==> src/rtl/cp0_pkg.sv <==
// cp0_pkg: shared CP0 command codes, sequencer state encoding and CP0 register indices.
package cp0_pkg;

    typedef enum logic [2:0] {
        CP0OP_NONE = 3'b000,
        CP0OP_MFC0 = 3'b001,
        CP0OP_MTC0 = 3'b010,
        CP0OP_TRAP = 3'b011,
        CP0OP_ERET = 3'b100
    } cp0op_e;

    typedef enum logic [1:0] {
        IDLE  = 2'd0,
        TRAP  = 2'd1,
        ERET  = 2'd2,
        DRAIN = 2'd3
    } state_e;

    localparam logic [29:0] EXC_VEC_DEFAULT = 30'h0000_0010;

    localparam logic [4:0] CP0_STATUS_CS  = 5'd12;
    localparam logic [2:0] CP0_STATUS_SEL = 3'd0;
    localparam logic [4:0] CP0_CAUSE_CS   = 5'd13;
    localparam logic [2:0] CP0_CAUSE_SEL  = 3'd0;
    localparam logic [4:0] CP0_EPC_CS     = 5'd14;
    localparam logic [2:0] CP0_EPC_SEL    = 3'd0;

endpackage

==> src/rtl/cp0_irq_sync.sv <==
// cp0_irq_sync: per-line 2-flop synchronizer plus rising-edge detect, one-cycle set pulses out.
module cp0_irq_sync
    import cp0_pkg::*;
#(
    parameter int N = 6
) (
    input  logic         clk,
    input  logic         rst_n,
    input  logic [N-1:0] irq_in,
    output logic [N-1:0] rise
);

    logic [N-1:0] s1, s2, s3;

    always_ff @(posedge clk or negedge rst_n) begin
        if (!rst_n) begin
            s1 <= '0;
            s2 <= '0;
            s3 <= '0;
        end else begin
            s1 <= irq_in;
            s2 <= s1;
            s3 <= s2;
        end
    end

    assign rise = s2 & ~s3;

endmodule

==> src/rtl/cp0_exc_ctrl.sv <==
// cp0_exc_ctrl: WB-boundary exception/interrupt sequencer producing CP0 write commands, flush and fetch redirect.
// The interrupt path exists only when CP0_IRQ_EN is defined.
module cp0_exc_ctrl
    import cp0_pkg::*;
#(
    parameter int          NUM_IRQ      = 6,
    parameter logic [29:0] EXC_VEC      = EXC_VEC_DEFAULT,
    parameter int          DRAIN_CYCLES = 2
) (
    input  logic               clk,
    input  logic               rst_n,
    input  logic               wb_valid,
    input  logic [2:0]         wb_cp0op,
    input  logic [29:0]        wb_pc,
    input  logic [4:0]         wb_cs,
    input  logic [2:0]         wb_sel,
    input  logic [31:0]        wb_busB,
    input  logic [NUM_IRQ-1:0] irq_in,
    input  logic               status_ie,
    input  logic               status_exl,
    input  logic [31:0]        cp0_epc,
    output logic [2:0]         wr_cp0op,
    output logic [4:0]         wr_cs,
    output logic [2:0]         wr_sel,
    output logic [31:0]        wr_data,
    output logic               flush,
    output logic               redirect_valid,
    output logic [29:0]        redirect_pc,
    output logic [NUM_IRQ-1:0] irq_pending
);

    localparam int CW = DRAIN_CYCLES > 0 ? $clog2(DRAIN_CYCLES + 1) : 1;

    state_e        state, state_n;
    logic [CW-1:0] cnt, cnt_n;
    cp0op_e        op_n;
    logic [4:0]    cs_n;
    logic [2:0]    sel_n;
    logic [31:0]   data_n;
    logic [29:0]   rpc_n;
    logic          flush_n, rv_n, irq_req, take_irq, unused_bits;

`ifdef CP0_IRQ_EN
    logic [NUM_IRQ-1:0] rise;

    cp0_irq_sync #(.N(NUM_IRQ)) u_sync (
        .clk    (clk),
        .rst_n  (rst_n),
        .irq_in (irq_in),
        .rise   (rise)
    );

    // a new edge on the bit being taken must survive the take-clear
    always_ff @(posedge clk or negedge rst_n) begin
        if (!rst_n) irq_pending <= '0;
        else irq_pending <= (irq_pending & ~(take_irq ? irq_pending & -irq_pending : '0)) | rise;
    end

    assign irq_req     = status_ie & ~status_exl & (|irq_pending);
    assign unused_bits = ^cp0_epc[1:0];
`else
    assign irq_pending = '0;
    assign irq_req     = 1'b0;
    assign unused_bits = ^{cp0_epc[1:0], irq_in, status_ie, status_exl};
`endif

    always_comb begin
        state_n  = state;
        cnt_n    = cnt;
        op_n     = CP0OP_NONE;
        cs_n     = wr_cs;
        sel_n    = wr_sel;
        data_n   = wr_data;
        rpc_n    = redirect_pc;
        flush_n  = 1'b0;
        rv_n     = 1'b0;
        take_irq = 1'b0;
        unique case (state)
            IDLE: begin
                take_irq = wb_valid && irq_req && (wb_cp0op == CP0OP_NONE || wb_cp0op == CP0OP_MFC0);
                if (take_irq || (wb_valid && wb_cp0op == CP0OP_TRAP)) begin
                    state_n = TRAP;
                    op_n    = CP0OP_TRAP;
                    cs_n    = CP0_EPC_CS;
                    sel_n   = CP0_EPC_SEL;
                    data_n  = {take_irq ? wb_pc + 30'd1 : wb_pc, 2'b00};
                    flush_n = 1'b1;
                end else if (wb_valid && wb_cp0op == CP0OP_ERET) begin
                    state_n = ERET;
                    op_n    = CP0OP_ERET;
                    rv_n    = 1'b1;
                    rpc_n   = cp0_epc[31:2];
                    flush_n = 1'b1;
                end else if (wb_valid && wb_cp0op == CP0OP_MTC0) begin
                    op_n   = CP0OP_MTC0;
                    cs_n   = wb_cs;
                    sel_n  = wb_sel;
                    data_n = wb_busB;
                end
            end
            TRAP: begin
                state_n = DRAIN;
                cnt_n   = CW'(DRAIN_CYCLES);
                rv_n    = 1'b1;
                rpc_n   = EXC_VEC;
                flush_n = 1'b1;
            end
            // the ERET cycle already carried the redirect, so one drain cycle is spent on the way out
            ERET: begin
                state_n = DRAIN_CYCLES == 0 ? IDLE : DRAIN;
                cnt_n   = CW'(DRAIN_CYCLES - 1);
                flush_n = DRAIN_CYCLES != 0;
            end
            DRAIN: begin
                state_n = cnt == '0 ? IDLE : DRAIN;
                cnt_n   = cnt - CW'(1);
                flush_n = cnt != '0;
            end
        endcase
    end

    always_ff @(posedge clk or negedge rst_n) begin
        if (!rst_n) begin
            state          <= IDLE;
            cnt            <= '0;
            wr_cp0op       <= '0;
            wr_cs          <= '0;
            wr_sel         <= '0;
            wr_data        <= '0;
            flush          <= 1'b0;
            redirect_valid <= 1'b0;
            redirect_pc    <= '0;
        end else begin
            state          <= state_n;
            cnt            <= cnt_n;
            wr_cp0op       <= op_n;
            wr_cs          <= cs_n;
            wr_sel         <= sel_n;
            wr_data        <= data_n;
            flush          <= flush_n;
            redirect_valid <= rv_n;
            redirect_pc    <= rpc_n;
        end
    end

endmodule

==> config.mk <==
export PLATFORM = ihp-sg13g2
export DESIGN_NAME = cp0_exc_ctrl
export DESIGN_NICKNAME = d
export VERILOG_FILES = /design/src/rtl/cp0_pkg.sv /design/src/rtl/cp0_irq_sync.sv /design/src/rtl/cp0_exc_ctrl.sv
export SDC_FILE = /design/constraint.sdc
export NUM_CORES = 1
export LEC_CHECK = 0
export BUFFER_PORTS_ARGS = -buffer_cell sg13g2_buf_2
export CAP_MARGIN = 10
export CORE_MARGIN = 20
export CORE_UTILIZATION = 50
export CTS_CLUSTER_SIZE = 5
export DETAILED_ROUTE_END_ITERATION = 12
export PLACE_DENSITY_LB_ADDON = 0.15
export SETUP_SLACK_MARGIN = 0.2
export SLEW_MARGIN = 20
export SYNTH_ARGS = -nofsm -noshare
export SYNTH_HDL_FRONTEND = slang
export SYNTH_SLANG_ARGS = --single-unit
==> constraint.sdc <==
create_clock -name clk -period 1.5 [get_ports clk]
set_input_delay 0.225 -clock clk [delete_from_list [all_inputs] [get_ports clk]]
set_output_delay 0.225 -clock clk [all_outputs]
set_load 0.005 [all_outputs]
# --- Word-level counts from Yosys, hierarchy flattened ---
# Cells that the tools add are included.
op_classes:
  add_sub_neg: 1
  n_eq_ne: 10
  muxes: 26
  n_reduce_logical: 12
ops:
  columns: ["cell", "count"]
  rows:
  - ["$mux 32", 3]
  - ["$mux 30", 2]
  - ["$pmux 30 s2", 1]
  - ["$mux 3", 6]
  - ["$mux 5", 3]
  - ["$pmux 2 s3", 2]
  - ["$mux 2", 4]
  - ["$eq 3x2->1 const B", 2]
  - ["$ne 2x2->1 const B", 3]
  - ["$reduce_and 3->1", 2]
  - ["$reduce_bool 2->1", 3]
  - ["$eq 2x2->1 const B", 2]
  - ["$logic_not 2->1", 2]
  - ["$eq 3x3->1 const B", 1]
  - ["$logic_and 1x1->1", 3]
  - ["$mux 1", 3]
  - ["$ne 3x3->1 const B", 1]
  - ["$pmux 1 s3", 1]
  - ["$reduce_bool 3->1", 1]
  - ["$eq 2x1->1 const B", 1]
  - ["$pmux 1 s2", 1]
  - ["$reduce_or 2->1", 1]
  - ["$sub 2x1->2 const B", 1]
totals:
  regBits: 79
  in_bits: 116
  output_inout_bits: 81
  elab_cells: 58

# --- Depth between registers and ports, before layout ---
# Gate-level depths: netlist of run 1.
logic_depth:
  ltp_word: 6
  ltp_mapped: 6
  depth_no_buf: 3

# --- Worst setup path after synthesis of run 1 ---
# No wires, ideal clock.
synth_timing:
  path_type: "input to register"
  startpoint: "input port wb_cp0op[0]"
  endpoint: "register wr_data[10]"
  setup_time_ns: 0.122
  arrival_ns: 0.867
  required_time_ns: 1.378
  slack_ns: 0.512
  cell_stages: 4
  n_path_buf: 2
  path_cell_list: "buf_1 -> buf_1 -> mux2_1 -> mux2_1"
synth_between:
  elab_chain_cells: 4
  elab_cells_between_ends: 10
  cone_classes: "4 x eq/ne; 1 x mux; 5 x reduce/logical"
synth_lines:
  columns: ["element", "line", "text"]
  rows:
  - ["start: declaration", "cp0_exc_ctrl.sv:13", "input logic [2:0] wb_cp0op,"]
  - ["$eq 3x2->1 (tied with other cells)", "cp0_exc_ctrl.sv:81", "if (take_irq || (wb_valid && wb_cp0op == CP0OP_TRAP)) begin"]
  - ["$logic_and 1x1->1 (on tied branches)", "cp0_exc_ctrl.sv:81, cp0_exc_ctrl.sv:88, cp0_exc_ctrl.sv:94", null]
  - ["$ne 2x2->1 (no source line) / $reduce_bool 2->1 (equally long branches)", null, null]
  - ["$reduce_and 3->1 (no source line)", null, null]
  - ["end signal: assignment", "cp0_exc_ctrl.sv:139", "wr_data <= data_n;"]
  - ["end: declaration", "cp0_exc_ctrl.sv:25", "output logic [31:0] wr_data,"]
# Parallel ways exist; a longest one is shown, timed or not.
# A chain may end at the register's enable or synchronous reset.

# --- Worst setup path in the final report of run 1 ---
layout_timing:
  startpoint: "register state[1]"
  endpoint: "register wr_data[0]"
layout_between:
  elab_chain_cells: 2
layout_lines:
  columns: ["element", "line", "text"]
  rows:
  - ["start: declaration", "cp0_exc_ctrl.sv:34", "state_e state, state_n;"]
  - ["start signal: assignment", "cp0_exc_ctrl.sv:134", "state <= state_n;"]
  - ["$logic_not 2->1", "cp0_exc_ctrl.sv:78", "unique case (state)"]
  - ["$reduce_and 3->1 (no source line)", null, null]
# No other way between the ends.

==> metrics.log, run 1 <==
INFO  metric drt_wl_total = about 17 mm
INFO  metric synth_area_leaders = sg13g2_dfrbpq_1 (54%), sg13g2_mux2_1 (18%), sg13g2_nor2b_1 (4.9%), sg13g2_nand4_1 (4.4%), sg13g2_nand3_1 (3.7%)
INFO  metric fp-row-count = 31
INFO  metric grt-ovfl-total = 0
INFO  metric tritoncts_clock_tree = built
INFO  metric hold-path-cell-count = 3
INFO  metric synth_compound_area_share = 4.90%
INFO  metric synth_top_cells_by_count = sg13g2_dfrbpq_1 (79), sg13g2_mux2_1 (70), sg13g2_nor2b_1 (39)
INFO  metric cts_num_sinks = 79
INFO  metric area_taken_by_flip_flops_and_latches = between 3000 and 4000 µm²
INFO  metric worst_r2r_path_depth = 5
INFO  metric drive_gt1_share = approximately 35%
INFO  metric cellPowerDensity = a little over 700 nW/µm²
INFO  metric critPathSlowestCell = sg13g2_and3_2
INFO  metric grt_setup_unrepaired = no
INFO  metric taps = 0
INFO  metric post_drt_wl_per_cell = 28.8 µm
INFO  metric initial_core_util = between 50% and 60%
INFO  metric cts.hold.buffers_added = 0
INFO  metric multi_input_comb_area = about 3000 µm²
INFO  metric io_buffers = 180
INFO  metric global_route_wire_length_before_repair = approximately 26 mm
INFO  metric level_count_of_the_clock_h_tree = 4
INFO  metric dp_hpwl = around 14 mm
INFO  metric grt_util_all_layers = a little under a tenth
INFO  metric crit_type = reg -> reg
INFO  metric critical_path_buffers_and_inverters = 2
INFO  metric dieWidth = 160 µm
INFO  metric hold_viol_final = 0
INFO  metric syn-cell-area = about 7200 µm²
INFO  metric violations = fanout limit
INFO  metric gpl.final_weighted_congestion = approximately 0.60
INFO  metric min_period_over_period = about 80%
INFO  metric grt_max_degree = 17
INFO  metric final_net_count = ~720
INFO  metric synth_most_common_cell = sg13g2_dfrbpq_1
INFO  metric ys.warnings.count = 1
INFO  metric tritoncts_buffer_count = 17
INFO  metric placedCellCount = 580
INFO  metric synth_xor_xnor_area_share = less than 1%
INFO  metric fmax = just over 800 MHz
INFO  metric critical_path.max_stage_delay = approximately 0.24 ns
INFO  metric hp-start = cp0_epc[29]
INFO  metric clock_path_buffers = 2
INFO  metric synth_ff_type = sg13g2_dfrbpq_1
INFO  metric fin_util = about two thirds
INFO  metric synth_top_cell_by_area = sg13g2_dfrbpq_1
INFO  metric area_growth_syn_to_layout = 31.9%
INFO  metric finalCriticalPeriod = around 1.2 ns
INFO  metric synth-seq-cells = slightly below 80
INFO  metric power_leakage = ~350 nW
INFO  metric timing.critical_path.from = state[1]$_DFFE_PN0P_
INFO  metric synth_top_area_share = 53.9%
INFO  metric dr.first_iter.drc_count = approximately 190
INFO  metric setup_viol = 0
INFO  metric die_area = 25600 µm²
INFO  metric pin_count = about 200
INFO  metric worst_path_dominant_cell_family = simple AND/OR/NAND/NOR gates
INFO  metric core_region_area = approximately 14000 µm²
INFO  metric irDropWorstVdd = approximately 9.8 mV
INFO  metric vias_per_cell = about 5.8
INFO  metric critical_path.endpoint_type = flop
INFO  metric number_of_inserted_filler_cells_in_the_final_layout = a little under 700
INFO  metric synthSimpleGateAreaFrac = 18.1%
INFO  metric drv_cap = 0
INFO  metric antenna_found_initial = 0
INFO  metric rr_startpoint = state[1]$_DFFE_PN0P_
INFO  metric detail_route.first_pass.iterations = 4
INFO  metric clock-root-buffer = sg13g2_buf_4
INFO  metric hold_ws = ~0.09 ns
INFO  metric timing.critical_path.cells = nor2_2 > and3_2 > buf_8 > buf_1 > mux2_1
INFO  metric cp-start-kind = flop
INFO  metric route.antenna.remaining_nets = 0
INFO  metric remaining_drc_errors = 0
INFO  metric netlist_instances = around 370
INFO  metric clock_skew = ~0.0028 ns
INFO  metric synthMuxAreaShare = 17.7%
INFO  metric vias_in_the_first_global_route = between 3000 and 4000
INFO  metric cts.clk_slew.worst_paths = around 0.030 ns
INFO  metric arrival_time_of_data_at_the_critical_path_endpoint = 1.42 ns
INFO  metric worst_pin_slew = about 0.36 ns
INFO  metric crit_path_cell_count = 5
INFO  metric clk_latency = roughly 0.33 ns
INFO  metric headroom_to_the_max_slew_limit = 85.5%
INFO  metric slew_violations = 0
INFO  metric vias = 3496
INFO  metric status = finished with violations
INFO  metric syn-mean-instance-area = 19.2 µm²
INFO  metric unique_masters_post_synth = 24
INFO  metric fanout_violations = 1
INFO  metric timing.hold.worst.class = in -> reg
INFO  metric die_y = 160 µm
INFO  metric finalNonFillerCells = approximately 600
INFO  metric cp_data_required_time = approximately 1.7 ns
INFO  metric antenna-diode-count = 0
INFO  metric worst-path-max-fanout = 8
INFO  metric dominant_combinational_cell_family_by_area_after_synthesis = simple AND/OR/NAND/NOR gates
INFO  metric synth-seq-area-share = between 50% and 60%
[worst reg2reg max path, delay by kind of cell, from the launching register on]
family	cells	stage delay, ns
AND/OR/NAND/NOR	2	0.37
buffers and inverters	2	0.29
multiplexers	1	0.20
flip-flops	1	0.23
[logic make-up after synthesis]
family          count (synthesis)
other cells                     1
flops                          79
xor+xnor                        1
mux                            70
simple gates                  143
buf+inv                        42
compound gates                 38
[state kept, by name, summed over array words and instances (netlist names)]
name            flops
cnt                 2
flush               1
redirect_pc        30
redirect_valid      1
state               2
wr_cp0op            3
wr_cs               5
wr_data            32
wr_sel              3
[report_power, final]
part	internal [mW]	switching, mW	total, mW
Clock	0.805	0.524	1.33
Combinational	0.856	0.614	1.47
Sequential	3.81	0.270	4.08
Total	5.47	1.41	6.88
[stage by stage]
stage / setup TNS, ns / area, µm² / worst slack, ns / power, mW
final: 0 / 9480 / 0.294 / 6.88
after global routing: 0 / 9480 / 0.209 / 7.18
after CTS: 0 / 9430 / 0.203 / 6.94
after detailed placement: -0.0516 / 9040 / -0.0139 / 5.60
after global placement: 0 / 9030 / 0.203 / 5.54
after floorplan: 0 / 7220 / 0.512 / 4.75
[cell usage in the layout, fill, tap and decap left out, types with 22 or more instances in the layout]
cell | Yosys | layout
sg13g2_nand3_1 | 29 | 29
sg13g2_nand4_1 | 29 | 29
sg13g2_dfrbpq_1 | 79 | 79
sg13g2_buf_2 | 2 | 184
sg13g2_nand2_1 | 30 | 30
sg13g2_buf_1 | 32 | 56
sg13g2_buf_8 | 4 | 22
sg13g2_mux2_1 | 70 | 70
sg13g2_nor2b_1 | 39 | 39
sg13g2_o21ai_1 | 29 | 29
[area by class of cell]
type	instances	area share, %
multi-input combinational	252	31.0
tie	6	0.459
inverter	3	0.172
clock inverter	1	0.0574
timing repair buffer	246	23.4
sequential	79	40.8
clock buffer	17	4.13
[final timing paths]
check | end | slack [ns]
setup / recovery | wr_data[0]$_DFFE_PN0P_ | 0.29
hold / removal | redirect_pc[27]$_DFFE_PN0P_ | 0.09
setup reg to reg | wr_data[0]$_DFFE_PN0P_ | 0.29
hold reg to reg | wr_data[3]$_DFFE_PN0P_ | 0.32
max in group asynchronous | redirect_pc[2]$_DFFE_PN0P_ | 0.89
min in group asynchronous | wr_sel[0]$_DFFE_PN0P_ | 0.15
[per-layer routing]
metal | track usage [%] | share of wire (%) | up-vias | wire, µm
Metal1 | - | - | 1832 | -
Metal2 | 22.6 | 53 | 1615 | 9200
Metal3 | 15.0 | 46 | 49 | 7970
Metal4 | 0 | 1.4 | 0 | 239
Metal5 | 0 | 0 | - | 0
[repair_timing]
item | 4_1_cts | 5_1_grt
resized for setup | 1 | 0
pin swaps | 1 | 1
setup buffers | 0 | 6
endpoints found under the setup margin | 7 | 6
No activity file was read; power rests on OpenSTA's default activity.
==> run 2, diff against run 1 <==
--- a/config.mk
+++ b/config.mk
@@ -8,7 +8,7 @@
 export BUFFER_PORTS_ARGS = -buffer_cell sg13g2_buf_2
 export CAP_MARGIN = 10
 export CORE_MARGIN = 20
-export CORE_UTILIZATION = 50
+export CORE_UTILIZATION = 44
 export CTS_CLUSTER_SIZE = 5
 export DETAILED_ROUTE_END_ITERATION = 12
 export PLACE_DENSITY_LB_ADDON = 0.15
==> constraint.sdc (replaced) <==
create_clock -name clk -period 1.1 [get_ports clk]
set_input_delay 0.165 -clock clk [delete_from_list [all_inputs] [get_ports clk]]
set_output_delay 0.165 -clock clk [all_outputs]
set_load 0.005 [all_outputs]
==> metrics.log, run 2 (same netlist as run 1, synthesis figures left out) <==
INFO  metric crit_type = reg -> reg
INFO  metric largest_registers = wr_data x32, redirect_pc x30, wr_cs x5
INFO  metric grt_setup_unrepaired = yes
INFO  metric number_of_inserted_filler_cells_in_the_final_layout = approximately 820
INFO  metric gpl.final_weighted_congestion = approximately 0.56
INFO  metric worst_pin_slew = approximately 0.32 ns
INFO  metric cts.clk_slew.worst_paths = ~0.030 ns
INFO  metric clock_path_buffers = 2
INFO  metric vias = approximately 3500
INFO  metric critPathSlowestCell = sg13g2_dfrbpq_2
INFO  metric tritoncts_clock_tree = built
INFO  metric final.setup.worst_slack = between 0.2 and 0.25 ns
INFO  metric clock-root-buffer = sg13g2_buf_4
INFO  metric area_growth_syn_to_layout = 36.5%
INFO  metric drive_gt1_share = 38.5%
INFO  metric min_period_over_period = around four fifths
INFO  metric cts_num_sinks = just under 80
INFO  metric route.metal4.wl = between 150 and 200 µm
INFO  metric dr.first_iter.drc_count = 138
INFO  metric grt-ovfl-total = 0
INFO  metric critical_path.max_stage_delay = 0.19 ns
INFO  metric irDropWorstVdd = 22.4 mV
INFO  metric status = finished with violations
INFO  metric vias_in_the_first_global_route = 3756
INFO  metric pin_count = 197
INFO  metric worst-path-max-fanout = 7
INFO  metric layout_common_cells = sg13g2_buf_2 (199), sg13g2_dfrbpq_1 (78), sg13g2_mux2_1 (70)
INFO  metric route.antenna.remaining_nets = 0
INFO  metric rr_startpoint = state[0]$_DFFE_PN0P_
INFO  metric worst_path_dominant_cell_family = simple AND/OR/NAND/NOR gates
INFO  metric timing.critical_path.cells = nor2_2 > and3_2 > buf_8 > buf_2 > mux2_1
INFO  metric antenna-diode-count = 0
INFO  metric die_area = 28200 µm²
INFO  metric headroom_to_the_max_slew_limit = between 80% and 90%
INFO  metric hold_path_end = redirect_pc[29]$_DFFE_PN0P_
INFO  metric power_leakage = 453 nW
INFO  metric post_drt_wl_per_cell = 28.7 µm
INFO  metric io_buffers = 180
INFO  metric drv_cap = 0
INFO  metric vias_per_cell = roughly 5.6
INFO  metric fin_util = about three fifths
INFO  metric fmax = about 1100 MHz
INFO  metric cts.hold.buffers_added = 0
INFO  metric place_ws = -0.0312 ns
INFO  metric drt_wl_total = between 15 and 20 mm
INFO  metric dp_hpwl = approximately 14 mm
INFO  metric hold-path-cell-count = 3
INFO  metric finalCriticalPeriod = 0.880 ns
INFO  metric initial_core_util = between 40% and 50%
INFO  metric cp-start-kind = flop
INFO  metric grt_util_all_layers = around 8.5%
INFO  metric fp-row-count = 33
INFO  metric arrival_time_of_data_at_the_critical_path_endpoint = about 1.1 ns
INFO  metric totalNegativeSetupSlack = 0 ns
INFO  metric max_reg_flops = 32
INFO  metric fanout_violations = 1
INFO  metric slack_of_the_worst_reg_to_reg_path = around 0.22 ns
INFO  metric layout_commonest_cell = sg13g2_buf_2
INFO  metric level_count_of_the_clock_h_tree = 4
INFO  metric worst_r2r_path_depth = 5
INFO  metric cellPowerDensity = 963 nW/µm²
INFO  metric hold_viol_final = 0
INFO  metric grt_max_degree = 17
INFO  metric hp-start = cp0_epc[31]
INFO  metric area_taken_by_flip_flops_and_latches = 3870 µm²
INFO  metric setup_viol = 0
INFO  metric power = about 9.4 mW
INFO  metric core_region_area = 15900 µm²
INFO  metric violations = fanout limit
INFO  metric critical_path.reg2reg.endpoint = wr_data[0]$_DFFE_PN0P_
INFO  metric tritoncts_buffer_count = 17
INFO  metric slew_violations = 0
INFO  metric global_route_wire_length_before_repair = between 20 and 30 mm
INFO  metric clock_skew = 0.00378 ns
INFO  metric dieWidth = between 150 and 200 µm
INFO  metric cp_data_required_time = 1.31 ns
INFO  metric timing.hold.worst.class = in -> reg
INFO  metric critical_path.endpoint_type = flop
INFO  metric die_y = roughly 170 µm
INFO  metric route.metal3.wl = ~7.6 mm
INFO  metric critical_path_buffers_and_inverters = 2
INFO  metric metal2_length = between 9 and 10 mm
INFO  metric largest_reg_by_ff_count = wr_data
INFO  metric final_net_count = about 730
INFO  metric clk_latency = between 0.3 and 0.4 ns
INFO  metric remaining_drc_errors = 0
INFO  metric taps = 0
INFO  metric multi_input_comb_area = 2940 µm²
INFO  metric antenna_found_initial = 0
INFO  metric detail_route.first_pass.iterations = 4
==> run 2: power breakdown <==
| group | internal, mW | switching [mW] |
|---|---|---|
| clock network | 1.10 | 0.726 |
| registers | 5.20 | 0.358 |
| logic | 1.22 | 0.845 |
==> run 2: per-layer routing <==
layer	vias to the layer above	share of wire (%)	track usage [%]
Metal5	-	0	0
Metal4	0	0.97	0
Metal3	35	43	12.8
Metal2	1567	56	22.4
Metal1	1848	-	-
==> run 2: final cells by class <==
type	count	area share, %
inverters	3	0.167
repair buffers	257	25.8
tie cells	6	0.444
multi-input cells	252	30.0
clock buffers	17	4.00
flip-flops and latches	79	39.5
clock inverters	1	0.0555
==> run 2: worst max path at each step <==
stage | start | end | depth (start not counted)
5_1_grt | state[0]$_DFFE_PN0P_ | wr_sel[2]$_DFFE_PN0P_ | 5
3_3_place_gp | wb_cp0op[2] | redirect_pc[28]$_DFFE_PN0P_ | 5
2_1_floorplan | state[0]$_DFFE_PN0P_ | wr_cs[4]$_DFFE_PN0P_ | 6
6_report | state[0]$_DFFE_PN0P_ | wr_data[0]$_DFFE_PN0P_ | 5
3_5_place_dp | wb_cp0op[2] | redirect_pc[25]$_DFFE_PN0P_ | 5
4_1_cts | state[0]$_DFFE_PN0P_ | wr_data[19]$_DFFE_PN0P_ | 5
==> run 2: worst register-to-register path, delay by kind of cell, from the launching register on <==
family,cells,stage delay (ns)
muxes,1,0.15
buffers and inverters,2,0.20
and+or+nand+nor,2,0.23
DFF,1,0.19
==> run 2: metrics by stage <==
stage / area (µm²) / hold WS, ns / cells
detailed placement: 9210 / 0.310 / 591
global placement: 9200 / 0.307 / 589
CTS: 9650 / 0.0158 / 611
floorplan: 7270 / 0.262 / 379
global route: 9810 / 0.0142 / 615
finish: 9810 / 0.0288 / 615
==> run 2: what timing repair did <==
item / in CTS / in global routing
pin swaps: 0 / 2
gates resized for setup: 9 / 13
setup buffers: 2 / 4
setup endpoints to repair: 57 / 54
